===== src/rtl/srff_bank_arbiter.sv =====
// Round-robin arbiter granting NREQ requesters access to a shared bank of WIDTH
// SR flip-flops; each grant captures the winner's set/reset masks and applies them once.
module srff_bank_arbiter #(
  parameter int NREQ  = 3,
  parameter int WIDTH = 4
) (
  input  logic                  clk,
  input  logic                  clear_n,
  input  logic [NREQ-1:0]       req,
  input  logic [NREQ*WIDTH-1:0] s_vec,
  input  logic [NREQ*WIDTH-1:0] r_vec,
  input  logic                  force_clr,
  input  logic                  force_pre,
  output logic [WIDTH-1:0]      q,
  output logic [NREQ-1:0]       gnt,
  output logic [NREQ-1:0]       ack,
  output logic                  err,
  output logic                  busy,
  output logic [1:0]            fsm_state
);

  localparam int PW = (NREQ > 1) ? $clog2(NREQ) : 1;

  typedef enum logic [1:0] {
    IDLE  = 2'd0,
    GRANT = 2'd1,
    APPLY = 2'd2,
    ACK   = 2'd3
  } state_t;

  // Handshake: req is a level held until ack; ack pulses one cycle in ACK while gnt is high.
  state_t           state, state_nxt;
  logic [PW-1:0]    ptr;
  logic [PW-1:0]    win_q, win_c;
  logic             found;
  logic [WIDTH-1:0] s_cap, r_cap;
  logic [WIDTH-1:0] q_upd;

  assign busy      = (state != IDLE);
  assign fsm_state = state;

  // Round-robin search starting at ptr, wrapping modulo NREQ.
  always_comb begin
    win_c = '0;
    found = 1'b0;
    for (int i = 0; i < NREQ; i++) begin
      int idx;
      idx = (int'(ptr) + i) % NREQ;
      if (!found && req[idx]) begin
        found = 1'b1;
        win_c = PW'(idx);
      end
    end
  end

  // s=r=1 bits hold, so set applies only where r is clear and vice versa.
  assign q_upd = (q | (s_cap & ~r_cap)) & ~(r_cap & ~s_cap);

  always_comb begin
    state_nxt = state;
    case (state)
      IDLE:    if (found) state_nxt = GRANT;
      GRANT:   state_nxt = req[win_q] ? APPLY : IDLE;
      APPLY:   state_nxt = ACK;
      ACK:     state_nxt = IDLE;
      default: state_nxt = IDLE;
    endcase
  end

  always_ff @(posedge clk or negedge clear_n) begin
    if (!clear_n) state <= IDLE;
    else          state <= state_nxt;
  end

  always_ff @(posedge clk or negedge clear_n) begin
    if (!clear_n) begin
      gnt   <= '0;
      ack   <= '0;
      err   <= 1'b0;
      ptr   <= '0;
      win_q <= '0;
      s_cap <= '0;
      r_cap <= '0;
    end else begin
      case (state)
        IDLE: begin
          if (found) begin
            gnt   <= NREQ'(1) << win_c;
            win_q <= win_c;
            s_cap <= s_vec[int'(win_c)*WIDTH +: WIDTH];
            r_cap <= r_vec[int'(win_c)*WIDTH +: WIDTH];
          end
        end
        GRANT: begin
          if (!req[win_q]) gnt <= '0;
        end
        APPLY: begin
          ack <= NREQ'(1) << win_q;
          err <= |(s_cap & r_cap);
        end
        ACK: begin
          gnt <= '0;
          ack <= '0;
          err <= 1'b0;
          if (int'(win_q) == NREQ - 1) ptr <= '0;
          else                         ptr <= win_q + 1'b1;
        end
        default: ;
      endcase
    end
  end

  // Force commands take priority over the mask update but leave the FSM alone.
  always_ff @(posedge clk or negedge clear_n) begin
    if (!clear_n)            q <= '0;
    else if (force_clr)      q <= '0;
    else if (force_pre)      q <= '1;
    else if (state == APPLY) q <= q_upd;
  end

endmodule


===== config.mk =====
export PLATFORM = ihp-sg13g2
export DESIGN_NAME = srff_bank_arbiter
export DESIGN_NICKNAME = d
export VERILOG_FILES = /design/src/rtl/srff_bank_arbiter.sv
export SDC_FILE = /design/constraint.sdc
export NUM_CORES = 1
export LEC_CHECK = 0
export ABC_AREA = 0
export BUFFER_PORTS_ARGS = -buffer_cell sg13g2_buf_2
export CAP_MARGIN = 15
export CORE_MARGIN = 20
export CORE_UTILIZATION = 45
export DETAILED_ROUTE_END_ITERATION = 10
export PLACE_DENSITY = 0.69
export SETUP_SLACK_MARGIN = 0.15
export SLEW_MARGIN = 20
export SYNTH_ARGS = -nofsm -noshare
export SYNTH_HDL_FRONTEND = slang
export SYNTH_SLANG_ARGS = --single-unit

===== constraint.sdc =====
create_clock -name clk -period 1.8 [get_ports clk]
set_clock_uncertainty 0.2 [all_clocks]
set_input_delay 0.27 -clock clk [delete_from_list [all_inputs] [get_ports clk]]
set_output_delay 0.27 -clock clk [all_outputs]
set_load 0.01 [all_outputs]

---- Yosys cells after proc, flatten, opt, wreduce, memory -nomap -nowiden ----
Index checks and enable logic that the tools add are counted.
storage, ports and cells
  register bits after elaboration ......... 25
  input port bits ......................... 31
  output and inout port bits .............. 14
  word-level logic and storage cells ...... 78
operators by class
  shift operators ......................... 4
  bitwise logic cells ..................... 8
  add/sub/neg operators ................... 3
  order comparisons ....................... 4
  mux-type cells .......................... 29
  equal/unequal tests ..................... 6
  div/mod/pow operators ................... 3
  reduce and logical (&&, ||, !) cells .... 12
operator list
  kind                                                         count
  less-than comparator 32 x 4 -> 1 bit, second input constant  3
  modulo 32 x 3 -> 32 bit, second input constant               2
  modulo 3 x 3 -> 32 bit, second input constant                1
  indexed part select 12 x 5 -> 4 bit                          2
  AND 4 bit                                                    4
  two-way mux 2 bit                                            6
  two-way mux 4 bit                                            3
  inverter 4 bit                                               3
  two-way mux 1 bit                                            10
  one-hot mux 3 bit (3 select lines)                           1
  binary-select mux 1 bit (select 2 bit)                       4
  one-hot mux 2 bit (4 select lines)                           1
  equality test 2 bit, second input constant                   3
  two-way mux 3 bit                                            2
  one-hot mux 3 bit (2 select lines)                           1
  nonzero test 3 bit                                           2
  left shift 1 x 2 -> 3 bit, first input constant              2
  != test 2 bit, second input constant                         2
  bitwise OR 4 bit                                             1
  nonzero test 2 bit                                           2
  OR reduction 4 bit                                           1
  adder 2 x 1 -> 3 bit, second input constant                  1
  adder 2 x 2 -> 3 bit, second input constant                  1
  less-than comparator 2 x 3 -> 1 bit, second input constant   1
  other kinds (8)                                              10

---- Longest topological paths before layout ----
Gate-level depths: netlist (run 1).
  word-level depth ........................ 14
  depth in mapped cells ................... 6
  gate-level depth less buffers ........... 5

---- Worst setup path after synthesis (run 1) ----
OpenSTA, ideal clock, no wires.
  kind .................................... input to register
  start ................................... input req[1]
  end ..................................... register gnt[0]
  data required time ...................... 1.483 ns
  setup slack ............................. 0.655 ns
  stages on the path ...................... 6
  arrival time ............................ 0.828 ns
  path buffers ............................ 2
  setup time .............................. 0.117 ns
  path through ............................ buf_4 -> or2_1 -> buf_2 -> and2_1 -> a221oi_1 -> a21o_1
on the way
  word-level cells in the longest chain between the ends .. 13
  elaborated cells between the ends (all ways) .. 27
  classes of those cells .................. 2 x eq/ne; 1 x shift; 19 x mux; 5 x reduce/logical
ends and longest elaborated chain
  element                                                line  source
  start: declaration                                     9     input logic [NREQ-1:0] req,
  binary-select mux 1 bit (select 2 bit)                 49    if (!found && req[idx]) begin
  two-way mux 1 bit (not written as such) (2 in series)  49
  two-way mux 1 bit                                      49
  zero test 1 bit                                        49
  logical AND 1 bit                                      49
  two-way mux 1 bit                                      49
  zero test 1 bit                                        49
  logical AND 1 bit                                      49
  two-way mux 2 bit                                      49
  left shift 1 x 2 -> 3 bit                              88    gnt <= NREQ'(1) << win_c;
  two-way mux 3 bit                                      87    if (found) begin
  one-hot mux 3 bit (3 select lines)                     85    case (state)
  end signal: assignment                                 88
  end: declaration                                       15    output logic [NREQ-1:0] gnt,
Parallel ways exist; a longest one is shown, timed or not. The select of a mux whose other input is x is not followed.
A chain may end at the register's enable or synchronous reset.

---- Final worst setup path (run 1) ----
  start ................................... register ptr[0]
  end ..................................... register r_cap[1]
on the way
  word-level cells in the longest chain between the ends .. 12
  elaborated cells between the ends (all ways) .. 26
  classes of those cells .................. 2 x add/sub; 3 x div; 1 x shift; 15 x mux; 5 x reduce/logical
ends and longest elaborated chain
  element                                                           line  source
  start: declaration                                                33    logic [PW-1:0] ptr;
  start signal: assignment                                          106   else ptr <= win_q + 1'b1;
  branches (longest 12 deep; another with modulo 32 x 3 -> 32 bit)  --
  end signal: assignment                                            91    r_cap <= r_vec[int'(win_c)*WIDTH +: WIDTH];
  end: declaration                                                  36    logic [WIDTH-1:0] s_cap, r_cap;
Several ways; the timed one is not identified. The select of a mux whose other input is x is not followed.

==> results.md, run 1 <==
- Outcome: finished, final reports clean
- Setup violators final: 0
- TritonCTS Sinks: 25
- Critical-path cell list: nand2b_1, o21ai_1, a221oi_1, a21o_1
- CP startpoint kind: flop
- Synth cell types: 29
- Compound-cell area share of the yosys netlist: 26.0%
- Simple-gate area share of the yosys netlist: 21.2%
- Worst VDD drop: 8.17 mV
- 1st-pass router iterations: 4
- Mapped cell area: 2880 sq um
- Root Buffer: buf_4
- CP max-delay cell: o21ai_1
- DRT iter0 DRCs: 50
- Tmin final: 1.38 ns
- Drt wl/cell: 22.9 microns
- Slew @ Worst Pin: slightly above 0.4 ns
- Synth top area share: a little over two fifths
- Synthesis-to-layout area growth: 18.0%
- Area share of xor/xnor cells in the synthesized design: 0%
- Initial core utilization: 47.8%
- Largest area contributor in the netlist: dfrbpq_1
- Layout Cells excl Fill: between 200 and 300
- Core box area: 6020 sq um
- Site Rows: 20
- Drt drc: 0
- H-tree levels: 2
- Max-cap violations: 0
- Chip Width: 120 microns
- RSZ-0062 raised after global routing: no
- Vias in the first global route: 1601
- Fin crit share: around three quarters
- DP Cell Count: 248
- Pin count of the biggest net entering global routing: 9
- Sequential area share after synthesis: 42.5%
- Mapped Nets: between 200 and 250
- Hold Path Class: reg2reg
- Post-layout nets: between 200 and 300
- All-layer global routing usage: 5.92%
- Max Slew Vio Count: 0
- Max-fanout violation count: 0
- Worst-Skew Late Latency: around 0.19 ns
- Final Hold Fails: 0
- Routability cong.: 0.546
- Combinational family with the most area after synthesis: compound AO/OA/AOI/OAI gates
- Crit end category: flop
- DIE AREA: roughly 14000 sq um
- PD cells: 638 nW/um^2
- Share of layout cells above drive strength 1: 21.8%
- DRT antenna net count: 0
- Data required time at the worst endpoint: 1.68 ns
- Initial antenna violation count: 0
- Diodes inserted: 0
- Drt total wl: 5890 microns
- Peak Freq: ~720 MHz
- Ports: 45
- TritonCTS buffer count: 5
- Number of buffers added on ports: between 40 and 50
- Setup ws final: 0.420 ns
- Worst path max stage delay: ~0.36 ns
- Post-CTS setup buffer count: 0
- CTS tree: built
- Relative slew slack: a little over four fifths
- Vias: 1542
- Critical path peak fanout: 8
- Die Y: 120 microns
- Leakage power: 0.174 uW
- Post-DP HPWL: roughly 4800 microns
- Setup TNS: 0 ns
- Filler cells: 365
- Largest cells by area after synthesis: dfrbpq_1 (43%), o21ai_1 (7.6%), a21o_1 (6.6%), a221oi_1 (4.5%), inv_1 (4.5%)
- Clock Path Buffers: 2
- Mean area per synthesized cell: 14.6 sq um
- Synthesized flop and latch total: 25
- Post-CTS sizing: 0
- Register-to-register setup slack: 0.42 ns
- Post-place setup slack: approximately 0.42 ns
- Post-synthesis mux area share: 1.89%
- First-pass GRT wire length: 9530 microns
- Synth Instances: 198
- Crit path DAT: about 1.3 ns
- Drt via density: 6.00
- Yosys warns: 1
- Gr ovfl total: 0
- Dominant synthesized flop cell: dfrbpq_1
- Reg clk slew, reported paths: 0.05 ns
- Tapcells: 0
- Crit Path Category: reg2reg
==> critical path: cells and delay by family, from the launching register on <==
family | cells | cell delay [ns]
AOI/OAI and AO/OA | 3 | 0.68
DFF | 1 | 0.25
and+or+nand+nor | 1 | 0.14
==> report_power, final <==
group / switching, uW / total (uW) / internal [uW]
clock network: 117 / 224 / 108
logic: 385 / 746 / 360
registers: 136 / 1200 / 1060
total: 638 / 2170 / 1530
==> placed cells by master (no fill, tap or decap), drive strengths merged, types with 10 or more instances in the layout <==
cell type  count
nor2b         12
dfrbpq        25
a21oi         10
o21ai         24
buf           64
nor3          14
nor2          12
a21o          15
a22oi         11
inv           29
and2          11
==> final cells by class <==
class | count | area [sq um] | share of cell area [%]
clock inverters | 3 | 16.3 | 0.480
repair buffers | 60 | 524 | 15.4
inverters | 26 | 149 | 4.38
flip-flops and latches | 25 | 1220 | 36.0
clock buffers | 5 | 72.6 | 2.13
multi-input cells | 138 | 1410 | 41.6
==> synthesized netlist by cell type, types with 3 or more instances <==
library cell  count
dfrbpq_1         25
inv_1            24
o21ai_1          24
a21o_1           15
nor3_1           12
a22oi_1          11
and2_1           11
nor2b_1          11
a21oi_1          10
nor2_1           10
a221oi_1          9
buf_1             4
nand2_1           4
buf_2             3
mux2_1            3
nand2b_1          3
nand3_1           3
==> cells by family (layout without fill, tap and decap cells) <==
kind of cell           Yosys count  in the layout
buffers and inverters           35             94
muxes                            3              3
DFF                             25             25
and+or+nand+nor                 66             66
AOI/OAI and AO/OA               69             69
==> metal layers <==
layer / GRT usage, % / part of all wire, % / routed length (microns)
Metal3: 10.8 / 52 / 3090
Metal2: 13.1 / 47 / 2770
Metal4: 0 / 0.58 / 34
Metal5: 0 / 0 / 0
==> stage by stage <==
stage          hold WS (ns)  total power, uW  utilization [%]  instance area (sq um)
5_1_grt              0.0875             2320             56.4                   3400
3_3_place_gp         0.0829             1950             54.7                   3290
2_1_floorplan        0.0935             1710                -                   2880
4_1_cts             0.00319             2180             56.2                   3380
3_5_place_dp         0.0818             1950             54.7                   3290
6_report             0.0899             2170             56.4                   3400
==> registers in the layout (all words and copies together) (netlist names) <==
signal,flops
gnt,3
q,4
s_cap,4
fsm_state,2
win_q,2
ack,3
err,1
ptr,2
r_cap,4
==> timing repair <==
item / 4_1_cts / 5_1_grt
endpoints found under the setup margin: 0 / 0
hold endpoints to repair: 0 / 1
hold buffers: 0 / 1
==> final timing paths <==
| path | cells past startpoint | from | end |
|---|---|---|---|
| setup / recovery | 4 | ptr[0]$_DFFE_PN0P_ | r_cap[1]$_DFFE_PN0P_ |
| hold / removal | 2 | ack[2]$_DFFE_PN0P_ | ack[2]$_DFFE_PN0P_ |
| setup reg to reg | 4 | ptr[0]$_DFFE_PN0P_ | r_cap[1]$_DFFE_PN0P_ |
| hold reg to reg | 2 | ack[2]$_DFFE_PN0P_ | ack[2]$_DFFE_PN0P_ |
| max in group asynchronous | 2 | clear_n | gnt[1]$_DFFE_PN0P_ |
| min in group asynchronous | 1 | clear_n | q[0]$_DFFE_PN0P_ |
Power figures use the tool's default switching activity.
==> run 2, diff against run 1 <==
==> constraint.sdc (replaced) <==
create_clock -name clk -period 1.3 [get_ports clk]
set_clock_uncertainty 0.2 [all_clocks]
set_input_delay 0.195 -clock clk [delete_from_list [all_inputs] [get_ports clk]]
set_output_delay 0.195 -clock clk [all_outputs]
set_load 0.01 [all_outputs]
==> run 2 against run 1 <==
Compared with the run above:
- register-to-register slack worse by 0.27 ns
- final cell count increased by 2.3%
- hold slack worse by 0.071 ns
- total power rose by 43%
- via count down 2.1%
- routed wire length is 4.9% higher
- flip-flop and latch count unchanged
- critical path depth rose by 1
- global-route usage about the same
- die area stayed put
==> results.md, run 2 (synthesis gave the netlist of run 1 again) <==
- Outcome: finished, final reports clean
- DIE AREA: 14400 sq um (unchanged)
- Fin crit share: 88.7% (+12 points)
- Initial core utilization: 47.8% (unchanged)
- Drt total wl: 6180 microns (+4.9%)
- Tapcells: 0 (unchanged)
- CTS tree: built
- Post-DP HPWL: 4850 microns (+1.4%)
- Worst hold path stage count: 3 (+1)
- Pin count of the biggest net entering global routing: 9 (unchanged)
- Core box area: 6020 sq um (unchanged)
- TritonCTS Sinks: 25 (unchanged)
- Area of the multi-input gates: 1420 sq um (+0.64%)
- Max Slew Vio Count: 0 (unchanged)
- Tmin final: 1.15 ns (-0.227 ns)
- Vias in the first global route: 1578 (-1.4%)
- Data required time at the worst endpoint: 1.18 ns (-0.50 ns)
- CP startpoint kind: flop
- Metal4 wire len: 76 microns (+120%)
- WL Metal2: 3030 microns (+9.3%)
- WHS: 0.0192 ns (-0.0707 ns)
- Worst VDD drop: 5.34 mV (-35%)
- Setup TNS: 0 ns (unchanged)
- Reg clk slew, reported paths: 0.05 ns (about the same)
- 1st-pass router iterations: 4 (unchanged)
- Leakage power: 0.171 uW (-1.9%)
- Worst-Skew Late Latency: 0.19 ns (about the same)
- Final instance area: 3480 sq um (+2.3%)
- Worst path max stage delay: 0.22 ns (-0.14 ns)
- Setup violators final: 0 (unchanged)
- Gr ovfl total: 0 (unchanged)
- Share of layout cells above drive strength 1: 25.9% (+4.1 points)
- Most frequent cells in the layout: buf_2 (47), inv_1 (27), o21ai_1 (24)
- Largest regs: q: 4 flops, r_cap: 4 flops, s_cap: 4 flops
- Crit path DAT: 1.03 ns (-0.23 ns)
- R2R cell count: 5 (+1)
- Initial antenna violation count: 0 (unchanged)
- DRT iter0 DRCs: 46 (-8.0%)
- Clock Path Buffers: 2 (unchanged)
- Drt drc: 0 (unchanged)
- Site Rows: 20 (unchanged)
- Routability cong.: 0.559 (+2.4%)
- Diodes inserted: 0 (unchanged)
- Chip Width: 120 microns (unchanged)
- Crit Path Category: reg2reg
- Most common cell after layout, fill and taps aside: buf_2
- Post-layout nets: 293 (+2.1%)
- Vias: 1510 (-2.1%)
- Filler cells: 359 (-1.6%)
- CP max-delay cell: dfrbpq_2
- Critical path peak fanout: 8 (unchanged)
- Final Hold Fails: 0 (unchanged)
- Critical-path cell list: nand2b_2, buf_1, and3_2, a22oi_1, a21o_1
- Drt wl/cell: 23.5 microns (+2.5%)
- Die Y: 120 microns (unchanged)
- Drt via density: 5.74 (-4.3%)
- Number of buffers added on ports: 44 (unchanged)
- Root Buffer: buf_4
- Synthesis-to-layout area growth: 20.8%
- Ports: 45 (unchanged)
- PD cells: 890 nW/um^2 (+39%)
- Reg area: 1230 sq um (+0.59%)
- Relative slew slack: 89.7% (+5.8 points)
- DRT antenna net count: 0 (unchanged)
- First-pass GRT wire length: 9440 microns (-0.98%)
- Worst Setup SP: ptr[1]$_DFFE_PN0P_
- Max-cap violations: 0 (unchanged)
- RSZ-0062 raised after global routing: yes
- H-tree levels: 2 (unchanged)
- Slew @ Worst Pin: 0.259 ns (-0.145 ns)
- All-layer global routing usage: 5.95% (+0.036 points)
- Crit end category: flop
- Metal3 Wirelength: 3080 microns (-0.26%)
- Max-fanout violation count: 0 (unchanged)
- Peak Freq: 867 MHz (+20%)
- Placed Instance Area: 3330 sq um (+1.2%)
- Reg-to-reg critical path startpoint: ptr[1]$_DFFE_PN0P_
- TritonCTS buffer count: 5 (unchanged)
- Hold Path Class: in2reg
- Min-delay src: force_pre
==> run 2: changes by cell type in the layout (fill, tap and decap cells not counted) <==
| cell | change |
|---|---|
| nand2b_1 | -1 |
| and3_2 | +1 |
| and3_1 | -1 |
| nand2b_2 | +1 |
| buf_2 | +3 |
| buf_1 | +1 |
| buf_4 | +2 |
| dfrbpq_2 | +4 |
| nor2b_1 | -1 |
| dfrbpq_1 | -4 |
| nor2b_2 | +1 |
==> run 2: final timing paths <==
path | to | slack, ns
worst max-delay path | s_cap[0]$_DFFE_PN0P_ | 0.15
worst min-delay path | q[2]$_DFFE_PN0P_ | 0.02
worst max register to register | s_cap[0]$_DFFE_PN0P_ | 0.15
worst min register to register | ack[2]$_DFFE_PN0P_ | 0.10
max in group asynchronous | win_q[1]$_DFFE_PN0P_ | 0.57
min in group asynchronous | ack[1]$_DFFE_PN0P_ | 0.03
==> run 2: power by group <==
group          internal (uW)  switching, uW
clock network            149            167
registers               1480            192
logic                    550            556
total                   2180            915
==> run 2: worst max-delay path, delay by kind of cell (launching register included) <==
family	cells	cell delay, ns
buf+inv	1	0.07
compound gates	2	0.25
flops	1	0.22
simple gates	2	0.30
==> run 2: layout make-up <==
class | instances | area share [%]
inverters | 26 | 4.28
repair buffers | 66 | 16.9
multi-input cells | 138 | 40.9
flip-flops and latches | 25 | 35.4
clock inverters | 3 | 0.469
clock buffers | 5 | 2.09
==> run 2: per-layer routing <==
metal / up-vias / track usage [%] / share of wire, %
Metal5: - / 0 / 0
Metal4: 0 / 0.134 / 1.2
Metal3: 21 / 10.6 / 50
Metal2: 651 / 13.3 / 49
Metal1: 838 / - / -
==> run 2: repair_timing <==
item                                   4_1_cts  5_1_grt
pin swaps                                    0        4
hold buffers                                 1        0
gates resized for setup                      5        6
setup endpoints to repair                   11       13
endpoints found under the hold margin        4        0
setup buffers                                0        2
==> run 2: metrics by stage <==
step           instances  total power (uW)  setup WS, ns  utilization (%)
2_1_floorplan        198              2370         0.201                -
6_report             263              3100         0.147             57.8
5_1_grt              263              3290        0.0989             57.8
3_3_place_gp         252              2720        0.0979             55.3
3_5_place_dp         252              2730        0.0871             55.3
4_1_cts              261              3080         0.144             57.2
==> run 3, diff against run 2 <==
==> constraint.sdc (replaced) <==
create_clock -name clk -period 1.5 [get_ports clk]
set_clock_uncertainty 0.2 [all_clocks]
set_input_delay 0.225 -clock clk [delete_from_list [all_inputs] [get_ports clk]]
set_output_delay 0.225 -clock clk [all_outputs]
set_load 0.01 [all_outputs]
==> run 3 against run 2 <==
Compared with the run above:
- final area shrank 1.9%
- utilization shrank 1.1 points
- largest power group unchanged
- hold slack gained 0.020 ns
- global-route usage shrank 0.24 points
- sequential power shrank 14%
- highest routed layer unchanged
- clock power shrank 14%
- maximum frequency shrank 6.2%
- critical path depth is the same
==> results.md, run 3 (synthesis gave the netlist of run 1 again) <==
- Final Hold Fails: 0 (unchanged)
- Setup violators final: 0 (unchanged)
- Data required time at the worst endpoint: 1.38 ns (+0.20 ns)
- CTS tree: built
- Max-cap violations: 0 (unchanged)
- R2R cell count: 5 (unchanged)
- Vias: 1496 (-0.93%)
- Chip Width: 120 microns (unchanged)
- 1st-pass router iterations: 4 (unchanged)
- Drt total wl: 5860 microns (-5.1%)
- First-pass GRT wire length: 9110 microns (-3.5%)
- Peak Freq: 813 MHz (-6.2%)
- Metal3 Wirelength: 2960 microns (-3.7%)
- Max-fanout violation count: 0 (unchanged)
- All-layer global routing usage: 5.71% (-0.24 points)
- Post-CTS sizing: 0 (-5)
- Initial antenna violation count: 0 (unchanged)
- PD cells: 767 nW/um^2 (-14%)
- Top Layer Used: Metal4
- Crit Path Category: reg2reg
- Relative slew slack: 89.3% (-0.37 points)
- Post-DP HPWL: 4780 microns (-1.4%)
- Setup ws final: 0.271 ns (+0.124 ns)
- Site Rows: 20 (unchanged)
- Total Power: 2620 uW (-15%)
- Critical path peak fanout: 8 (unchanged)
- Drt via density: 5.78 (+0.60%)
- Worst hold path stage count: 3 (unchanged)
- Pin count of the biggest net entering global routing: 9 (unchanged)
- Slew @ Worst Pin: 0.268 ns (+0.00924 ns)
- Clock Path Buffers: 2 (unchanged)
- Post-layout nets: 289 (-1.4%)
- Number of buffers added on ports: 44 (unchanged)
- Metal4 wire len: 58 microns (-24%)
- Routability cong.: 0.551 (-1.4%)
- Min-delay src: force_pre
- Share of layout cells above drive strength 1: 21.6% (-4.2 points)
- DRT antenna net count: 0 (unchanged)
- Most frequent cells in the layout: buf_2 (44), inv_1 (27), dfrbpq_1 (25)
- Tmin final: 1.23 ns (+0.0759 ns)
- Register-to-register setup slack: 0.27 ns (+0.12 ns)
- Most common cell after layout, fill and taps aside: buf_2
- Hold Path Class: in2reg
- Tapcells: 0 (unchanged)
- Gr ovfl total: 0 (unchanged)
- Largest regs: q: 4 flops, r_cap: 4 flops, s_cap: 4 flops
- Synthesis-to-layout area growth: 18.5%
- Vias in the first global route: 1569 (-0.57%)
- DRT iter0 DRCs: 40 (-13%)
- WL Metal2: 2840 microns (-6.2%)
- Setup TNS: 0 ns (unchanged)
- Drt drc: 0 (unchanged)
- Die Y: 120 microns (unchanged)
- Reg-to-reg endpoint: r_cap[0]$_DFFE_PN0P_
- Root Buffer: buf_4
- TritonCTS buffer count: 5 (unchanged)
- Crit path DAT: 1.11 ns (+0.08 ns)
- H-tree levels: 2 (unchanged)
- Drt wl/cell: 22.6 microns (-3.7%)
- Outcome: finished, final reports clean
- Worst-Skew Late Latency: 0.19 ns (about the same)
- Reg area: 1220 sq um (-0.59%)
- DIE AREA: 14400 sq um (unchanged)
- Reg-to-reg critical path startpoint: ptr[0]$_DFFE_PN0P_
- RSZ-0062 raised after global routing: no
- Initial core utilization: 47.8% (unchanged)
- Post-place setup slack: 0.208 ns (+0.121 ns)
- Diodes inserted: 0 (unchanged)
- CP startpoint kind: flop
- Core box area: 6020 sq um (unchanged)
- Crit end category: flop
- Fin crit share: 82.0% (-6.8 points)
- Filler cells: 356 (-0.84%)
- Max Slew Vio Count: 0 (unchanged)
- Min-Delay Endpoint: q[0]$_DFFE_PN0P_
- TritonCTS Sinks: 25 (unchanged)
- Reg clk slew, reported paths: 0.05 ns (about the same)
- Leakage power: 0.178 uW (+4.1%)
- Ports: 45 (unchanged)
- Worst VDD drop: 11.4 mV (+110%)
- Area of the multi-input gates: 1410 sq um (-0.64%)
run 3: cell count changes in the layout (fill, tap and decap cells not counted), sizes merged:
cell / delta
buf: -4
run 3: cell type report:
type | instances | area share [%]
Timing Repair Buffer | 62 | 15.8
Sequential cell | 25 | 35.9
Inverter | 26 | 4.36
Clock inverter | 3 | 0.478
Multi-Input combinational cell | 138 | 41.4
Clock buffer | 5 | 2.13
run 3: layer usage:
layer | track usage, % | up-vias
Metal5 | 0 | -
Metal2 | 12.6 | 645
Metal1 | - | 834
Metal3 | 10.5 | 17
Metal4 | 0 | 0
run 3: critical path, stage by stage, from the launching register on:
cell,delay (ns)
dfrbpq_1,0.25
nand2b_1,0.14
o21ai_1,0.11
buf_1,0.18
a221oi_1,0.12
a21o_1,0.13
run 3: report_power, final:
| group | total, uW | switching, uW | internal [uW] |
|---|---|---|---|
| clock | 271 | 141 | 129 |
| combinational | 908 | 468 | 440 |
| sequential | 1440 | 164 | 1280 |
run 3: stage by stage:
stage | hold slack (ns) | instances | utilization [%] | instance area [sq um]
floorplan | 0.0777 | 198 | - | 2880
global placement | 0.0823 | 250 | 54.9 | 3310
detailed placement | 0.0825 | 250 | 54.9 | 3310
CTS | 0.0311 | 259 | 56.7 | 3410
global route | 0.0355 | 259 | 56.7 | 3410
finish | 0.0397 | 259 | 56.7 | 3410
run 3: how the worst max path moves through the flow:
| stage | cells past startpoint | end | start |
|---|---|---|---|
| after detailed placement | 7 | r_cap[2]$_DFFE_PN0P_ | req[0] |
| after CTS | 5 | r_cap[2]$_DFFE_PN0P_ | ptr[0]$_DFFE_PN0P_ |
| after global routing | 5 | r_cap[0]$_DFFE_PN0P_ | ptr[0]$_DFFE_PN0P_ |
| final | 5 | r_cap[0]$_DFFE_PN0P_ | ptr[0]$_DFFE_PN0P_ |
| after global placement | 6 | r_cap[2]$_DFFE_PN0P_ | req[1] |
| after floorplan | 6 | gnt[0]$_DFFE_PN0P_ | req[1] |
run 3: repair_timing:
item / in CTS / in global routing
hold endpoints to repair: 4 / 0
setup buffers: 0 / 0
hold buffers: 1 / 0
